**src/rtl/avalon_stream_switcher.sv**
```systemverilog
// avalon_stream_switcher
// Routes one of NUM_CH Avalon-ST style sinks onto a single registered source.
// A channel change blanks the source (all zeros) for BLANK_CYCLES cycles so
// downstream logic never sees samples straddling the switch.
// Optional feature macro: AVALON_SWITCHER_ERR_STICKY_EN adds err_clear and
// err_sticky, a sticky OR of every error seen on a valid output cycle.
//
// state   | meaning
// --------+-------------------------------------------------------------
// S_PASS  | active_sel channel registered onto source_* every cycle
// S_BLANK | source_* forced to zero while r_cnt counts down to 0

module avalon_stream_switcher #(
  parameter int NUM_CH       = 4,
  parameter int SEL_W        = 2,
  parameter int DATA_W       = 12,
  parameter int ERR_W        = 2,
  parameter int BLANK_CYCLES = 8
) (
  input  logic                       clk,
  input  logic                       reset_n,
`ifdef AVALON_SWITCHER_ERR_STICKY_EN
  input  logic                       err_clear,
  output logic [ERR_W-1:0]           err_sticky,
`endif
  input  logic [SEL_W-1:0]           select,
  input  logic [NUM_CH*DATA_W-1:0]   sink_data,
  input  logic [NUM_CH-1:0]          sink_valid,
  input  logic [NUM_CH*ERR_W-1:0]    sink_error,
  output logic [DATA_W-1:0]          source_data,
  output logic                       source_valid,
  output logic [ERR_W-1:0]           source_error,
  output logic [SEL_W-1:0]           active_sel,
  output logic                       switching
);

  typedef enum logic {S_PASS = 1'b0, S_BLANK = 1'b1} state_t;

  localparam logic [SEL_W:0] LP_NUM_CH   = (SEL_W+1)'(NUM_CH);
  localparam logic [7:0]     LP_BLANK_LD = 8'(BLANK_CYCLES - 1);
  localparam bit             LP_BLANK_EN = (BLANK_CYCLES > 0);

  state_t              r_state;
  state_t              w_state_nxt;
  logic [SEL_W-1:0]    r_active_sel;
  logic [SEL_W-1:0]    w_sel_nxt;
  logic [7:0]          r_cnt;
  logic [7:0]          w_cnt_nxt;
  logic [DATA_W-1:0]   r_src_data;
  logic [DATA_W-1:0]   w_data_nxt;
  logic                r_src_valid;
  logic                w_valid_nxt;
  logic [ERR_W-1:0]    r_src_error;
  logic [ERR_W-1:0]    w_error_nxt;

  logic                w_accept;
  logic [SEL_W-1:0]    w_route_sel;
  logic [DATA_W-1:0]   w_ch_data;
  logic                w_ch_valid;
  logic [ERR_W-1:0]    w_ch_error;

  // A request is only honoured when it names a real channel that differs
  // from the one currently routed or pending.
  assign w_accept = ({1'b0, select} < LP_NUM_CH) && (select != r_active_sel);

  // With no blanking the new channel must be routed on the accepting edge,
  // so the mux looks ahead at select instead of the registered channel.
  assign w_route_sel = (w_accept && !LP_BLANK_EN) ? select : r_active_sel;

  // Channel mux: pick the routed channel's data, valid and error.
  always_comb begin
    w_ch_data  = '0;
    w_ch_valid = 1'b0;
    w_ch_error = '0;
    for (int k = 0; k < NUM_CH; k++) begin
      if (w_route_sel == SEL_W'(k)) begin
        w_ch_data  = sink_data[k*DATA_W +: DATA_W];
        w_ch_valid = sink_valid[k];
        w_ch_error = sink_error[k*ERR_W +: ERR_W];
      end
    end
  end

  // Next-state and next-output decode; a fresh accepted change always wins,
  // which also restarts blanking when it arrives mid-BLANK.
  always_comb begin
    w_state_nxt = r_state;
    w_sel_nxt   = r_active_sel;
    w_cnt_nxt   = r_cnt;
    w_data_nxt  = w_ch_data;
    w_valid_nxt = w_ch_valid;
    w_error_nxt = w_ch_error;
    if (w_accept) begin
      w_sel_nxt = select;
      if (LP_BLANK_EN) begin
        w_state_nxt = S_BLANK;
        w_cnt_nxt   = LP_BLANK_LD;
        w_data_nxt  = '0;
        w_valid_nxt = 1'b0;
        w_error_nxt = '0;
      end
    end else if (r_state == S_BLANK) begin
      if (r_cnt == 8'd0) begin
        w_state_nxt = S_PASS;
      end else begin
        w_cnt_nxt   = r_cnt - 8'd1;
        w_data_nxt  = '0;
        w_valid_nxt = 1'b0;
        w_error_nxt = '0;
      end
    end
  end

  // State, channel, counter and source registers.
  always_ff @(posedge clk or negedge reset_n) begin
    if (!reset_n) begin
      r_state      <= S_PASS;
      r_active_sel <= '0;
      r_cnt        <= 8'd0;
      r_src_data   <= '0;
      r_src_valid  <= 1'b0;
      r_src_error  <= '0;
    end else begin
      r_state      <= w_state_nxt;
      r_active_sel <= w_sel_nxt;
      r_cnt        <= w_cnt_nxt;
      r_src_data   <= w_data_nxt;
      r_src_valid  <= w_valid_nxt;
      r_src_error  <= w_error_nxt;
    end
  end

  assign source_data  = r_src_data;
  assign source_valid = r_src_valid;
  assign source_error = r_src_error;
  assign active_sel   = r_active_sel;
  assign switching    = (r_state == S_BLANK);

`ifdef AVALON_SWITCHER_ERR_STICKY_EN
  logic [ERR_W-1:0] r_err_sticky;

  // Sticky error: a coincident new error survives err_clear, and channel
  // switches leave the accumulated value alone.
  always_ff @(posedge clk or negedge reset_n) begin
    if (!reset_n) begin
      r_err_sticky <= '0;
    end else begin
      r_err_sticky <= (err_clear ? '0 : r_err_sticky) |
                      (r_src_valid ? r_src_error : '0);
    end
  end

  assign err_sticky = r_err_sticky;
`else
  // Sticky error tracking not built.
`endif

endmodule

```
**config.mk**
```make
export PLATFORM = asap7
export DESIGN_NAME = avalon_stream_switcher
export DESIGN_NICKNAME = d
export VERILOG_FILES = /design/src/rtl/avalon_stream_switcher.sv
export SDC_FILE = /design/constraint.sdc
export NUM_CORES = 1
export LEC_CHECK = 0
export ABC_AREA = 0
export BUFFER_PORTS_ARGS = -buffer_cell BUFx2_ASAP7_75t_R
export CORE_MARGIN = 0.75
export CORE_UTILIZATION = 35
export CORNER = TC
export CTS_BUF_LIST = BUFx2_ASAP7_75t_R
export CTS_CLUSTER_DIAMETER = 10
export CTS_CLUSTER_SIZE = 8
export DETAILED_ROUTE_END_ITERATION = 12
export PLACE_DENSITY_LB_ADDON = 0.25
export RECOVER_POWER = 100
export SETUP_SLACK_MARGIN = 10.0
export SLEW_MARGIN = 15
export SYNTH_ARGS = -nofsm -noshare
export SYNTH_HDL_FRONTEND = slang
export SYNTH_SLANG_ARGS = --single-unit
```
**constraint.sdc**
```tcl
# times in ps, capacitances in fF
create_clock -name clk -period 490 [get_ports clk]
set_input_delay 24.5 -clock clk [delete_from_list [all_inputs] [get_ports clk]]
set_output_delay 24.5 -clock clk [all_outputs]
set_load 5 [all_outputs]
```
After elaboration in Yosys (flattened, before gate mapping)

Index checks and enable logic that the tools add are counted.

Register bits: 26
Bits of input ports: 64
Output and inout port bits: 18
Word-level logic and storage cells: 43

Add/subtract/negate cells: 1
Equal/unequal tests: 5
Muxes and demuxes: 27
Reductions and logical operators: 4

Operators with widths:

| operator                                         | count |
|---|---|
| 2-to-1 mux 12 bit                                | 7 |
| 2-to-1 mux 8 bit                                 | 3 |
| 2-to-1 mux 2 bit                                 | 7 |
| 2-to-1 mux 1 bit                                 | 10 |
| logical NOT 8 bit                                | 1 |
| subtractor 8 x 1 -> 8 bit, second input constant | 1 |
| == test 2 bit, second input constant             | 2 |
| == test 2 x 1 -> 1 bit, second input constant    | 1 |
| logical NOT 2 bit                                | 1 |
| != test 2 bit                                    | 1 |
| != test 2 bit, second input constant             | 1 |
| AND reduction 2 bit                              | 1 |
| nonzero test 2 bit                               | 1 |

Logic depth before layout (Yosys ltp)

Gate-level depths: netlist of the first run.

Depth in word-level cells: 8
Gate-level depth with buffers: 5
Mapped depth without buffers: 4

Least setup slack after synthesis of the first run

OpenSTA, ideal clock, no wires.

Path type: register to register
Start point: register r_cnt[5]
End point: register r_src_data[10] (netlist: source_data[10])
Library setup time: 20.2 ps
Data arrival time: 215.1 ps
Data required time: 469.8 ps
Path slack: 254.7 ps
Cell stages (with the launch flop): 6
Path buffers: 1
Clock period less this slack: 235.3 ps
Path through: DFFASRHQNx1 AND4x2 AO21x2 AND2x4 BUFx6f OA211x2

Longest elaborated chain between the ends: 4

RTL lines:

| what                     | line | RTL |
|---|---|---|
| start: declaration       | 47   | `logic [7:0] r_cnt;` |
| start signal: assignment | 126  | `r_cnt <= w_cnt_nxt;` |
| logical NOT 8 bit        | 103  | `if (r_cnt == 8'd0) begin` |
| 2-to-1 mux 12 bit        | 103  |  |
| 2-to-1 mux 12 bit        | 102  | `end else if (r_state == S_BLANK) begin` |
| 2-to-1 mux 12 bit        | 93   | `if (w_accept) begin` |
| via w_data_nxt[10]       | 50   | `logic [DATA_W-1:0] w_data_nxt;` |
| end signal: assignment   | 127  | `r_src_data <= w_data_nxt;` |
| end: declaration         | 49   | `logic [DATA_W-1:0] r_src_data;` |

The timed path passes the listed nets, and every way through them passes these cells.
A chain may end at the register's enable or synchronous reset.

Worst setup path in the final report of the first run

Start point: register r_active_sel[0] (netlist: active_sel[0])
End point: output active_sel[0]

RTL lines:

| what                     | line | RTL |
|---|---|---|
| start: declaration       | 45   | `logic [SEL_W-1:0] r_active_sel;` |
| start signal: assignment | 125  | `r_active_sel <= w_sel_nxt;` |
| end: declaration         | 33   | `output logic [SEL_W-1:0] active_sel,` |

No word-level cell between the ends.

==> impl_summary.md, run 1 <==
Run status
The run finished with clean final reports.

CTS
After clock tree synthesis, the clock-pin slew on the worst setup and hold paths is 47 ps. The number of sinks handled by clock tree synthesis is 26. The root cell of the clock tree is BUFx2_ASAP7_75t_R. Post-CTS timing repair inserted 0 buffers for setup.

The maximum clock path buffer count is 2. The worst-skew pair later-pin latency is 52 ps. In this run the number of H-tree levels came out at 1. TritonCTS created 3 clock buffers. The post-cts repair resize count is 0.

TritonCTS built the clock tree. After clock tree synthesis, the flow added hold-fix buffers numbering 7.

Yosys
In this run the cell area of the synthesized design comes to 23.75 µm². The largest family of logic cells by synthesized area is simple AND/OR/NAND/NOR gates. Of the total synthesized cell area, the portion taken by full adders, half adders and majority gates is 0. The simple-gate area share of the yosys netlist is 0.2413. The commonest cells after synthesis are AO21x1_ASAP7_75t_R, AND2x2_ASAP7_75t_R, DFFASRHQNx1_ASAP7_75t_R. In this run, distinct cell masters in the synthesized netlist total 25. Summed over all instances, the cell type with the most area after synthesis is DFFASRHQNx1_ASAP7_75t_R. Of the post-synthesis cell area, the dominant cell type holds 0.4150. The fraction of the mapped netlist area in compound gates is 0.2394. In the post-synthesis netlist, the biggest area contributors are DFFASRHQNx1_ASAP7_75t_R, AO21x1_ASAP7_75t_R, AND2x2_ASAP7_75t_R. The fraction of synthesis flops using an asynchronous set or reset pin is 1.000. Among all cell types in the netlist, the one instantiated most often is AO21x1_ASAP7_75t_R. The fraction of the yosys area taken by sequential cells is 0.4150. The parity-gate share of the synthesized area counting xor and xnor cells is 0.02026. The synthesized flop and latch total is 26.

Counting every instance in the synthesized netlist gives 183. The average size of a mapped cell is 0.1298 µm². The most used flip-flop cell after synthesis is DFFASRHQNx1_ASAP7_75t_R. For this run, the number of Yosys warnings is 1.

STA
Headroom to the max-slew limit came out at 0.3763. Setup violations remaining at the end of the flow were counted as 0. The number of pins exceeding their max-slew limit in the final report is 0.

The setup clock skew after layout is 6.899 ps. The post-route worst hold slack is 2.847 ps. The transition at the pin with the smallest max-transition slack is 199.6 ps. The count of endpoints failing hold in the final timing report is 0. Setup repair after global routing left no endpoint under its margin. The maximum clock rate is 2745 MHz. Adding up every negative setup slack in the final design gives 0 ps.

In the finished design, the share of the clock period the worst path needs comes to 0.7435. The worst path in the final design needs a cycle of 364.3 ps, including I/O delays and setup.

Critical path
The worst register-to-register path begins at active_sel[0]. The type of the setup path with the least slack is reg -> out. At the worst endpoint, the required time is 466 ps. The data arrival time of the critical path is 340 ps.

STA classifies the critical path startpoint as a flip-flop. The terminus of the critical flop-to-flop path is source_data[6]. Along the worst path, the maximum fanout reaches 32.

The critical path endpoint is active_sel[0]. For the worst flop-to-flop path, the logic depth is 5. Across all register-to-register paths, the minimum setup slack is 153 ps. STA classifies the critical path endpoint as a primary output.

The source of the critical timing path is active_sel[0].

Placed design
The post-place instance area is 31.70 µm². The global placer's final weighted congestion is 0.5552. The wire-length estimate of the detail-placed layout is 382.6 µm. The number of buffer cells added on primary ports is 81.

Die
The initial utilization of the core area, before any placement, comes to 0.3572. The die covers 94.81 µm². The die is 9.737 µm wide. The die span in y is 9.737 µm. The placeable core region is 66.48 µm². The placement row count is 30. In this run the count of I/O pins placed on the die edge is 82.

Power and ir drop
The maximum ir drop on the vdd rail is 0.9463 mV. After layout, the design draws a total of 96.87 µW. The leakage power total is 24.96 nW. For this design the ratio of total power to cell area is 2991 mW/mm².

Final layout
The register area is 9.856 µm². In the final layout, the share of cells above drive strength 1 is 0.5876. The repair_antennas step left the layout with diodes totalling 0. The multi-input combinational cells in the finished layout cover a total of 11.74 µm². The count of filler cells inserted in the layout is 376. Once layout is complete, the utilization of the core stands at 0.4871. The number of nets in the final layout is 356. The synthesis-to-finish area growth is 36.34%. Summing all non-filler instances in the final layout gives an area of 32.38 µm².

Global route
The number of global-route vias before repair is 1976. The global-route wire length before repair is 850 µm. Entering global routing, the biggest net connects 33 pins. For this run the aggregate overflow at the end of global routing stands at 0. Across every metal layer, demand over resource in global routing totals 0.06714.

Detailed routing
The first routing iteration left 32 violations. The first detailed-routing pass took 3 iterations. The routed layout has 1929 vias. The wire length after detailed routing is 494 µm. The average wire per standard cell is 1.407 µm. The final antenna-violating net count is 0. Dividing the detail-routed via count by the number of cells gives 5.496. After detailed routing, the number of remaining DRC violations is 0.

Hold path
The instance count along the most critical hold path is 3. The path category of the worst min-delay check is in -> reg.

Run
The number of violations of the max-capacitance limit is 0.
## area by class of cell
type                       instances  share of cell area
multi-input combinational        121              0.3624
sequential                        26              0.3044
timing repair buffer              90              0.2026
tap                               60             0.05403
tie                               26             0.03512
inverter                          24             0.03242
clock buffer                       3            0.006754
clock inverter                     1            0.002251
## layout by cell type (no fill, tap or decap), types with 4 or more instances in the layout
cell type	count
OR2x2_ASAP7_75t_R	15
AND2x2_ASAP7_75t_R	32
AND4x2_ASAP7_75t_R	4
BUFx2_ASAP7_75t_R	93
INVx1_ASAP7_75t_R	24
DFFASRHQNx1_ASAP7_75t_R	26
OA211x2_ASAP7_75t_R	19
TIEHIx1_ASAP7_75t_R	26
AO21x1_ASAP7_75t_R	32
## state kept, by name, indices dropped and copies added, names as in the netlist
| signal | count |
|---|---|
| source_data | 12 |
| r_cnt | 8 |
| active_sel | 2 |
| source_error | 2 |
| source_valid | 1 |
| switching | 1 |
## critical path, stage by stage, from the launching register on
cell                     delay [ps]
DFFASRHQNx1_ASAP7_75t_R          63
BUFx2_ASAP7_75t_R                50
INVx1_ASAP7_75t_R               110
BUFx2_ASAP7_75t_R                57
## cells by family (layout without fill, tap and decap cells)
kind of cell           Yosys count  in the layout
buffers and inverters           35            118
AND/OR/NAND/NOR                 61             61
XOR/XNOR                         3              3
other                            1             26
flip-flops                      26             26
AO/OA/AOI/OAI                   57             57
## metrics by stage
step | setup WS (ps) | cells
3_5_place_dp | 188.5 | 339
6_report | 125.7 | 351
4_1_cts | 144.1 | 350
2_1_floorplan | 254.7 | 208
5_1_grt | 103.7 | 351
3_3_place_gp | 193.3 | 339
## where the power goes
part / internal, mW / leakage, nW / switching, mW
Sequential: 0.0384 / 3.98 / 0.00131
Combinational: 0.0183 / 20.7 / 0.0123
Clock: 0.00727 / 0.281 / 0.0192
Total: 0.0640 / 25.0 / 0.0329
## per-layer routing
layer | share of wire | wire [µm] | global-route usage
M7 | 0 | 0 | 0
M3 | 0.47 | 231 | 0.1337
M4 | 0.095 | 47 | 0.02744
M6 | 0 | 0 | 0
M2 | 0.38 | 188 | 0.1409
M5 | 0.053 | 26 | 0.02515
## how the worst min path moves through the flow
stage	slack, ps	start	end
after floorplan	3	reset_n	active_sel[0]
after global placement	33	select[1]	active_sel[1]
after detailed placement	33	select[1]	active_sel[1]
after CTS	2	select[1]	active_sel[1]
after global routing	1	select[0]	active_sel[0]
final	3	select[0]	active_sel[0]
No activity file was read; power rests on OpenSTA's default activity.
==> inputs of run 2 (changes only) <==
==> constraint.sdc (replaced) <==
# times in ps, capacitances in fF
create_clock -name clk -period 370 [get_ports clk]
set_input_delay 18.5 -clock clk [delete_from_list [all_inputs] [get_ports clk]]
set_output_delay 18.5 -clock clk [all_outputs]
set_load 5 [all_outputs]
==> run 2 against run 1 <==
Worst setup slack got worse by 60 ps. Critical path depth did not move. Clock skew shrank 0.32 ps. Power rose by 32%. Largest cell class unchanged.
==> impl_summary.md, run 2 (synthesis gave the netlist of run 1 again) <==
Placed design
The post-place instance area is 31.87 µm². Buffers placed on the I/O ports in this run total 81. The setup slack at placement is 115.7 ps. The wire-length estimate of the detail-placed layout is 380.2 µm. At the end of routability-driven placement, the weighted congestion stood at 0.5497. The number of placed instances, taps included, is 341.

Detailed routing
The final route contains 1847 vias. The average wire per standard cell is 1.272 µm. The post-detailed-route via-to-cell ratio is 5.232. The number of design rule violations left after detail routing is 0.

For this run, the detailed router's first-pass iteration total came to 3. The detailed router finished its first iteration with 40 violations. The final antenna-violating net count is 0.

The final layout contains routed wiring with a total length of 449 µm.

Power and ir drop
The power density relative to cell area is 3915 mW/mm². For this design the total switching power over the nets is 42.45 µW. IR analysis of the VDD net gives a maximum drop of 1.206 mV.

The internal power contribution is 84.93 µW. The clock share of power is 0.268. Of the total power, the share spent switching nets is 0.3332. The relative contribution of combinational cells to total power is 0.324.

In this run the static leakage power is 25.15 nW. The share of total power dissipated in sequential elements is 0.408.

STA
The worst slew slack as a fraction of its limit is 0.4748. The smallest clock period supported by the final layout is computed as 304.0 ps. At the pin with the least slew margin, the transition time is 168.1 ps.

Setup repair after global routing left no endpoint under its margin. The worst path meets setup with 66.03 ps of slack. The number of pins exceeding their max-slew limit in the final report is 0. Setup violations remaining at the end of the flow were counted as 0. Dividing the final minimum period by the clock period gives 0.8215.

The count of endpoints failing hold in the final timing report is 0. The maximum clock rate is 3290 MHz. In the final timing run, aggregate negative setup slack is 0 ps. Between clock sinks in the finished design, the worst skew comes to 6.578 ps. Final hold analysis gives a worst-case slack of 7.240 ps.

Critical path
The slowest stage of the critical path is the INVx1_ASAP7_75t_R cell. Walking the worst path, the cells encountered are INVx1 > BUFx2 > BUFx2. The largest stage delay on the critical path is 77 ps. The worst setup path is captured at a primary output. The endpoint required time on the critical path is 352 ps.

The critical path launch point type is a flip-flop. Across all register-to-register paths, the minimum setup slack is 77 ps. At the worst endpoint, the arrival time is 285 ps.

The type of the setup path with the least slack is reg -> out. The critical path's most frequent cell is BUFx2_ASAP7_75t_R. The critical-path maximum fanout is 27.

CTS
TritonCTS built the clock tree. The number of levels the H-tree was split into is 1. After clock tree synthesis, the flow added hold-fix buffers numbering 8. The number of sinks handled by clock tree synthesis is 26. For the worst-skew pair, the clock arrives at the later sink with an insertion delay of 51 ps. The post-cts repair resize count is 0.

The post-CTS setup buffer count is 0. Clock-pin slew was measured on the worst setup and hold paths at 45 ps. Counting along the longest clock path gives a buffer depth of 2. The root cell of the clock tree is BUFx2_ASAP7_75t_R.

The number of buffers created by CTS is 3.

Global route
The first global-routing pass estimated 798 µm of wire. The global routing usage summed across all routing layers is 0.06145. Entering global routing, the biggest net connects 32 pins. The global-route congestion overflow total is 0. The number of global-route vias before repair is 2008.

Final layout
The area growth from synthesis to layout is 37.02%. The register with the most flip-flops in the layout has 12 of them. The number of nets in the final layout is 358. The fraction of final layout cells with drive strength greater than 1 is 0.5939. In the layout the commonest cells are BUFx2_ASAP7_75t_R, AND2x2_ASAP7_75t_R, AO21x1_ASAP7_75t_R. The most common library cell in the layout ignoring fill and taps is BUFx2_ASAP7_75t_R. The final non-filler cell area is 32.54 µm². The final instance count without filler cells is 353. 0 antenna diodes ended up in the layout.

Run
Max-cap violations in this run came to 0.

Die
The floorplan has 30 rows. The die span in y is 9.737 µm. The horizontal die dimension is 9.737 µm.

The floorplan step defined a core boundary enclosing 66.48 µm². During I/O placement, the number of pins put on the boundary was 82. The die area is 94.81 µm². The initial utilization of the core area, before any placement, comes to 0.3572.

Run status
The flow ran to the end, and the final reports show no timing, DRC or antenna violations.

Hold path
The tightest min-delay check is of the in -> async type.
run 2: changes by cell type in the layout (fill, tap and decap cells not counted):
cell	delta
AO21x2_ASAP7_75t_R	+1
BUFx2_ASAP7_75t_R	+2
AO21x1_ASAP7_75t_R	-1
run 2: final timing paths:
check / start / to / depth (start not counted)
min in group clk: sink_data[12] / source_data[0] / 3
hold / removal: reset_n / switching / 3
setup reg to reg: active_sel[0] / source_data[6] / 5
max in group asynchronous: reset_n / r_cnt[6] / 3
setup / recovery: active_sel[0] / active_sel[0] / 3
hold reg to reg: r_cnt[2] / r_cnt[2] / 2
run 2: metal layers:
| metal | track usage | wire length [µm] | up-vias |
|---|---|---|---|
| M7 | 0 | 0 | - |
| M6 | 0 | 0 | 0 |
| M5 | 0.02736 | 31 | 0 |
| M4 | 0.01857 | 33 | 46 |
| M3 | 0.1184 | 201 | 105 |
| M2 | 0.1358 | 182 | 901 |
| M1 | - | - | 795 |
run 2: per-stage QoR:
stage	power (mW)	util
after CTS	0.1294	0.4925
after floorplan	0.08067	-
after detailed placement	0.09507	0.4794
after global placement	0.09509	0.4794
after global routing	0.1332	0.4895
final	0.1274	0.4895
run 2: worst max-delay path: cells and delay by family, from the launching register on:
kind / cells / cell delay (ps)
buffers and inverters: 3 / 157
DFF: 1 / 69
run 2: power groups by stage:
stage,clock network [mW],logic [mW],registers (mW)
2_1_floorplan,0,0.0264,0.0542
3_3_place_gp,0,0.0411,0.0540
3_5_place_dp,0,0.0411,0.0540
4_1_cts,0.0349,0.0425,0.0519
5_1_grt,0.0369,0.0442,0.0520
6_report,0.0341,0.0413,0.0520
run 2: cell type report:
| type | count | area (µm²) |
|---|---|---|
| fill | 380 | 33.94 |
| multi-input combinational | 121 | 11.75 |
| sequential | 26 | 9.856 |
| timing repair buffer | 92 | 6.707 |
| tap | 60 | 1.750 |
| tie | 26 | 1.137 |
| inverter | 24 | 1.050 |
| clock buffer | 3 | 0.2187 |
| clock inverter | 1 | 0.07290 |
==> inputs of run 3 (changes only) <==
==> constraint.sdc (replaced) <==
# times in ps, capacitances in fF
create_clock -name clk -period 300 [get_ports clk]
set_input_delay 15 -clock clk [delete_from_list [all_inputs] [get_ports clk]]
set_output_delay 15 -clock clk [all_outputs]
set_load 5 [all_outputs]
==> run 3 against run 2 <==
Cell area is 0.58% lower. Worst setup slack worse by 40 ps. Hold slack worse by 3.3 ps. Cell count is 0.28% lower. Routed wire length is 5.8% higher. Combinational power is 23% higher. Clock power is 15% higher. Critical path depth stayed put. Register-to-register slack worse by 34 ps. Sequential power is 24% higher.
==> impl_summary.md, run 3 (synthesis gave the netlist of run 1 again) <==
CTS
The clock transition time at the flip-flop clock pins of the worst setup and hold paths is 42 ps. After clock tree synthesis, the repair step resized 0 gates. The clock net in this run drives a total of 26 sinks. The maximum clock path buffer count is 2. TritonCTS built the clock tree.

TritonCTS created 3 clock buffers. In this run the number of H-tree levels came out at 1. The worst-skew pair later-pin latency is 50 ps. The root cell of the clock tree is BUFx2_ASAP7_75t_R.

Final layout
The antenna diode count is 0. The layout has 381 filler cells. The net count of the finished layout is 358.

The number of flip-flops in the largest register is 12. The fraction of final layout cells with drive strength greater than 1 is 0.5822. The most common library cell in the layout ignoring fill and taps is BUFx2_ASAP7_75t_R.

The core utilization of the finished layout is 0.4866. The synthesis-to-finish area growth is 36.22%. The library cells used most frequently in the layout, excluding fill and tap cells, are BUFx2_ASAP7_75t_R, AND2x2_ASAP7_75t_R, AO21x1_ASAP7_75t_R.

Detailed routing
The detail route stage leaves a number of antenna-violating nets equal to 0. For this block, the initial DRC count from the detailed router was 29. The total length of routed M3 wires is 214 µm.

The detailed router put a total of 181 µm of wire on M2. The average wire per standard cell is 1.349 µm. Summing over every cut layer, the via total after detailed routing is 1934. Before antenna repair, the detailed router went through 4 iterations. The wire length after detailed routing is 475 µm. The M4 wire length is 44 µm. The number of design rule violations left after detail routing is 0. The post-detailed-route via-to-cell ratio is 5.494.

STA
The minimum clock period after layout is 273.8 ps. Dividing the final minimum period by the clock period gives 0.9128. Timing would allow up to 3652 MHz. The setup clock skew after layout is 5.081 ps.

The number of pins exceeding their max-slew limit in the final report is 0. Setup repair after global routing left no endpoint under its margin. The total setup violations reported at the end of the flow is 0. For the pin with the worst max-slew slack, the measured transition is 114.8 ps. The setup TNS after final layout is 0 ps. The count of endpoints failing hold in the final timing report is 0. Measured against its own limit, the worst slew margin works out to 0.6413.

Global route
The global routing usage summed across all routing layers is 0.06345. The maximum number of pins on one net before global-route repair is 32. The first global-routing pass estimated 814 µm of wire. The number of global-route vias before repair is 1977. The global-route congestion overflow total is 0.

Power and ir drop
Summed over all nets, the switching power comes to 50.86 µW. The share of power burned in registers is 0.416. The maximum ir drop on the vdd rail is 1.261 mV. The switching share of total power is 0.3293. Power spread over the standard cell area amounts to 4774 mW/mm². The relative contribution of combinational cells to total power is 0.329. The internal power contribution is 103.6 µW. The leakage power total is 24.85 nW. Of the total power, the clock network draws 0.254.

Placed design
The number of buffer cells added on primary ports is 81. After legalization and detailed placement, the total HPWL measured 384.7 µm. Routability-driven placement finished with a final weighted congestion of 0.5434.

Critical path
STA classifies the critical path endpoint as a primary output. The type of the setup path with the least slack is reg -> out. For the worst setup path, the data required time is 285 ps. The critical path launch point type is a flip-flop. The critical-path maximum fanout is 16. The data arrival time of the critical path is 259 ps.

Hold path
The min-delay analysis places its worst path in the category in -> async.

Die
The initial utilization of the core area, before any placement, comes to 0.3572. The top-level port count is 82. The region available for standard cell placement spans 66.48 µm². The die covers 94.81 µm².

The placement row count is 30. In this run the horizontal extent of the chip is 9.737 µm. The die span in y is 9.737 µm.

Run status
The flow ran to the end, and the final reports show no timing, DRC or antenna violations.

Run
The number of violations of the max-capacitance limit is 0.
==> run 3: cell count changes in the layout (fill, tap and decap cells not counted), sizes merged <==
cell  before  now
INV       25   24
==> run 3: final cells by class <==
class,instances,area [µm²],area share
Clock buffer,3,0.2187,0.006760
Multi-Input combinational cell,121,11.61,0.3587
Tie cell,26,1.137,0.03515
Tap cell,60,1.750,0.05408
Sequential cell,26,9.856,0.3046
Timing Repair Buffer,92,6.736,0.2082
Inverter,24,1.050,0.03245
==> run 3: worst paths after layout <==
check	depth (start not counted)	end	slack, ps	startpoint
max	3	active_sel[1]	26	active_sel[1]
min	3	r_cnt[4]	4	reset_n
max reg2reg	4	source_data[4]	43	r_cnt[5]
min reg2reg	2	r_cnt[2]	76	r_cnt[2]
max in group asynchronous	3	r_cnt[0]	263	reset_n
min in group clk	3	source_data[0]	6	sink_data[12]
==> run 3: repair_timing <==
action                                  CTS  global route
endpoints found under the setup margin    0             0
endpoints found under the hold margin    28             0
hold buffers                              8             0
setup buffers                             0             0
==> run 3: power groups by stage <==
stage,clock network [mW],logic [mW],registers [mW]
3_3_place_gp,0,0.0502,0.0667
5_1_grt,0.0423,0.0541,0.0644
3_5_place_dp,0,0.0503,0.0668
2_1_floorplan,0,0.0326,0.0669
4_1_cts,0.0393,0.0521,0.0643
6_report,0.0393,0.0509,0.0643
==> run 3: per-layer routing <==
layer / GRT usage / up-vias / share of wire
M5: 0.03089 / 0 / 0.072
M6: 0 / 0 / 0
M4: 0.01942 / 47 / 0.093
M3: 0.1197 / 135 / 0.45
M1: - / 794 / -
M2: 0.1405 / 958 / 0.38
M7: 0 / - / 0
==> run 3: critical path: stages (launching register included) <==
cell                     delay (ps)
DFFASRHQNx1_ASAP7_75t_R          72
BUFx3_ASAP7_75t_R                35
INVx1_ASAP7_75t_R                51
BUFx2_ASAP7_75t_R                45
==> run 3: per-stage QoR <==
stage	instance area (µm²)	instances	hold WS, ps	total power, mW	setup slack, ps
floorplan	24.84	208	-6.163	0.09949	64.73
global placement	31.87	341	22.97	0.1169	68.01
detailed placement	31.87	341	23.16	0.1171	65.43
CTS	32.67	352	6.245	0.1558	25.68
global route	32.35	352	4.255	0.1609	15.34
finish	32.35	352	3.918	0.1544	26.17
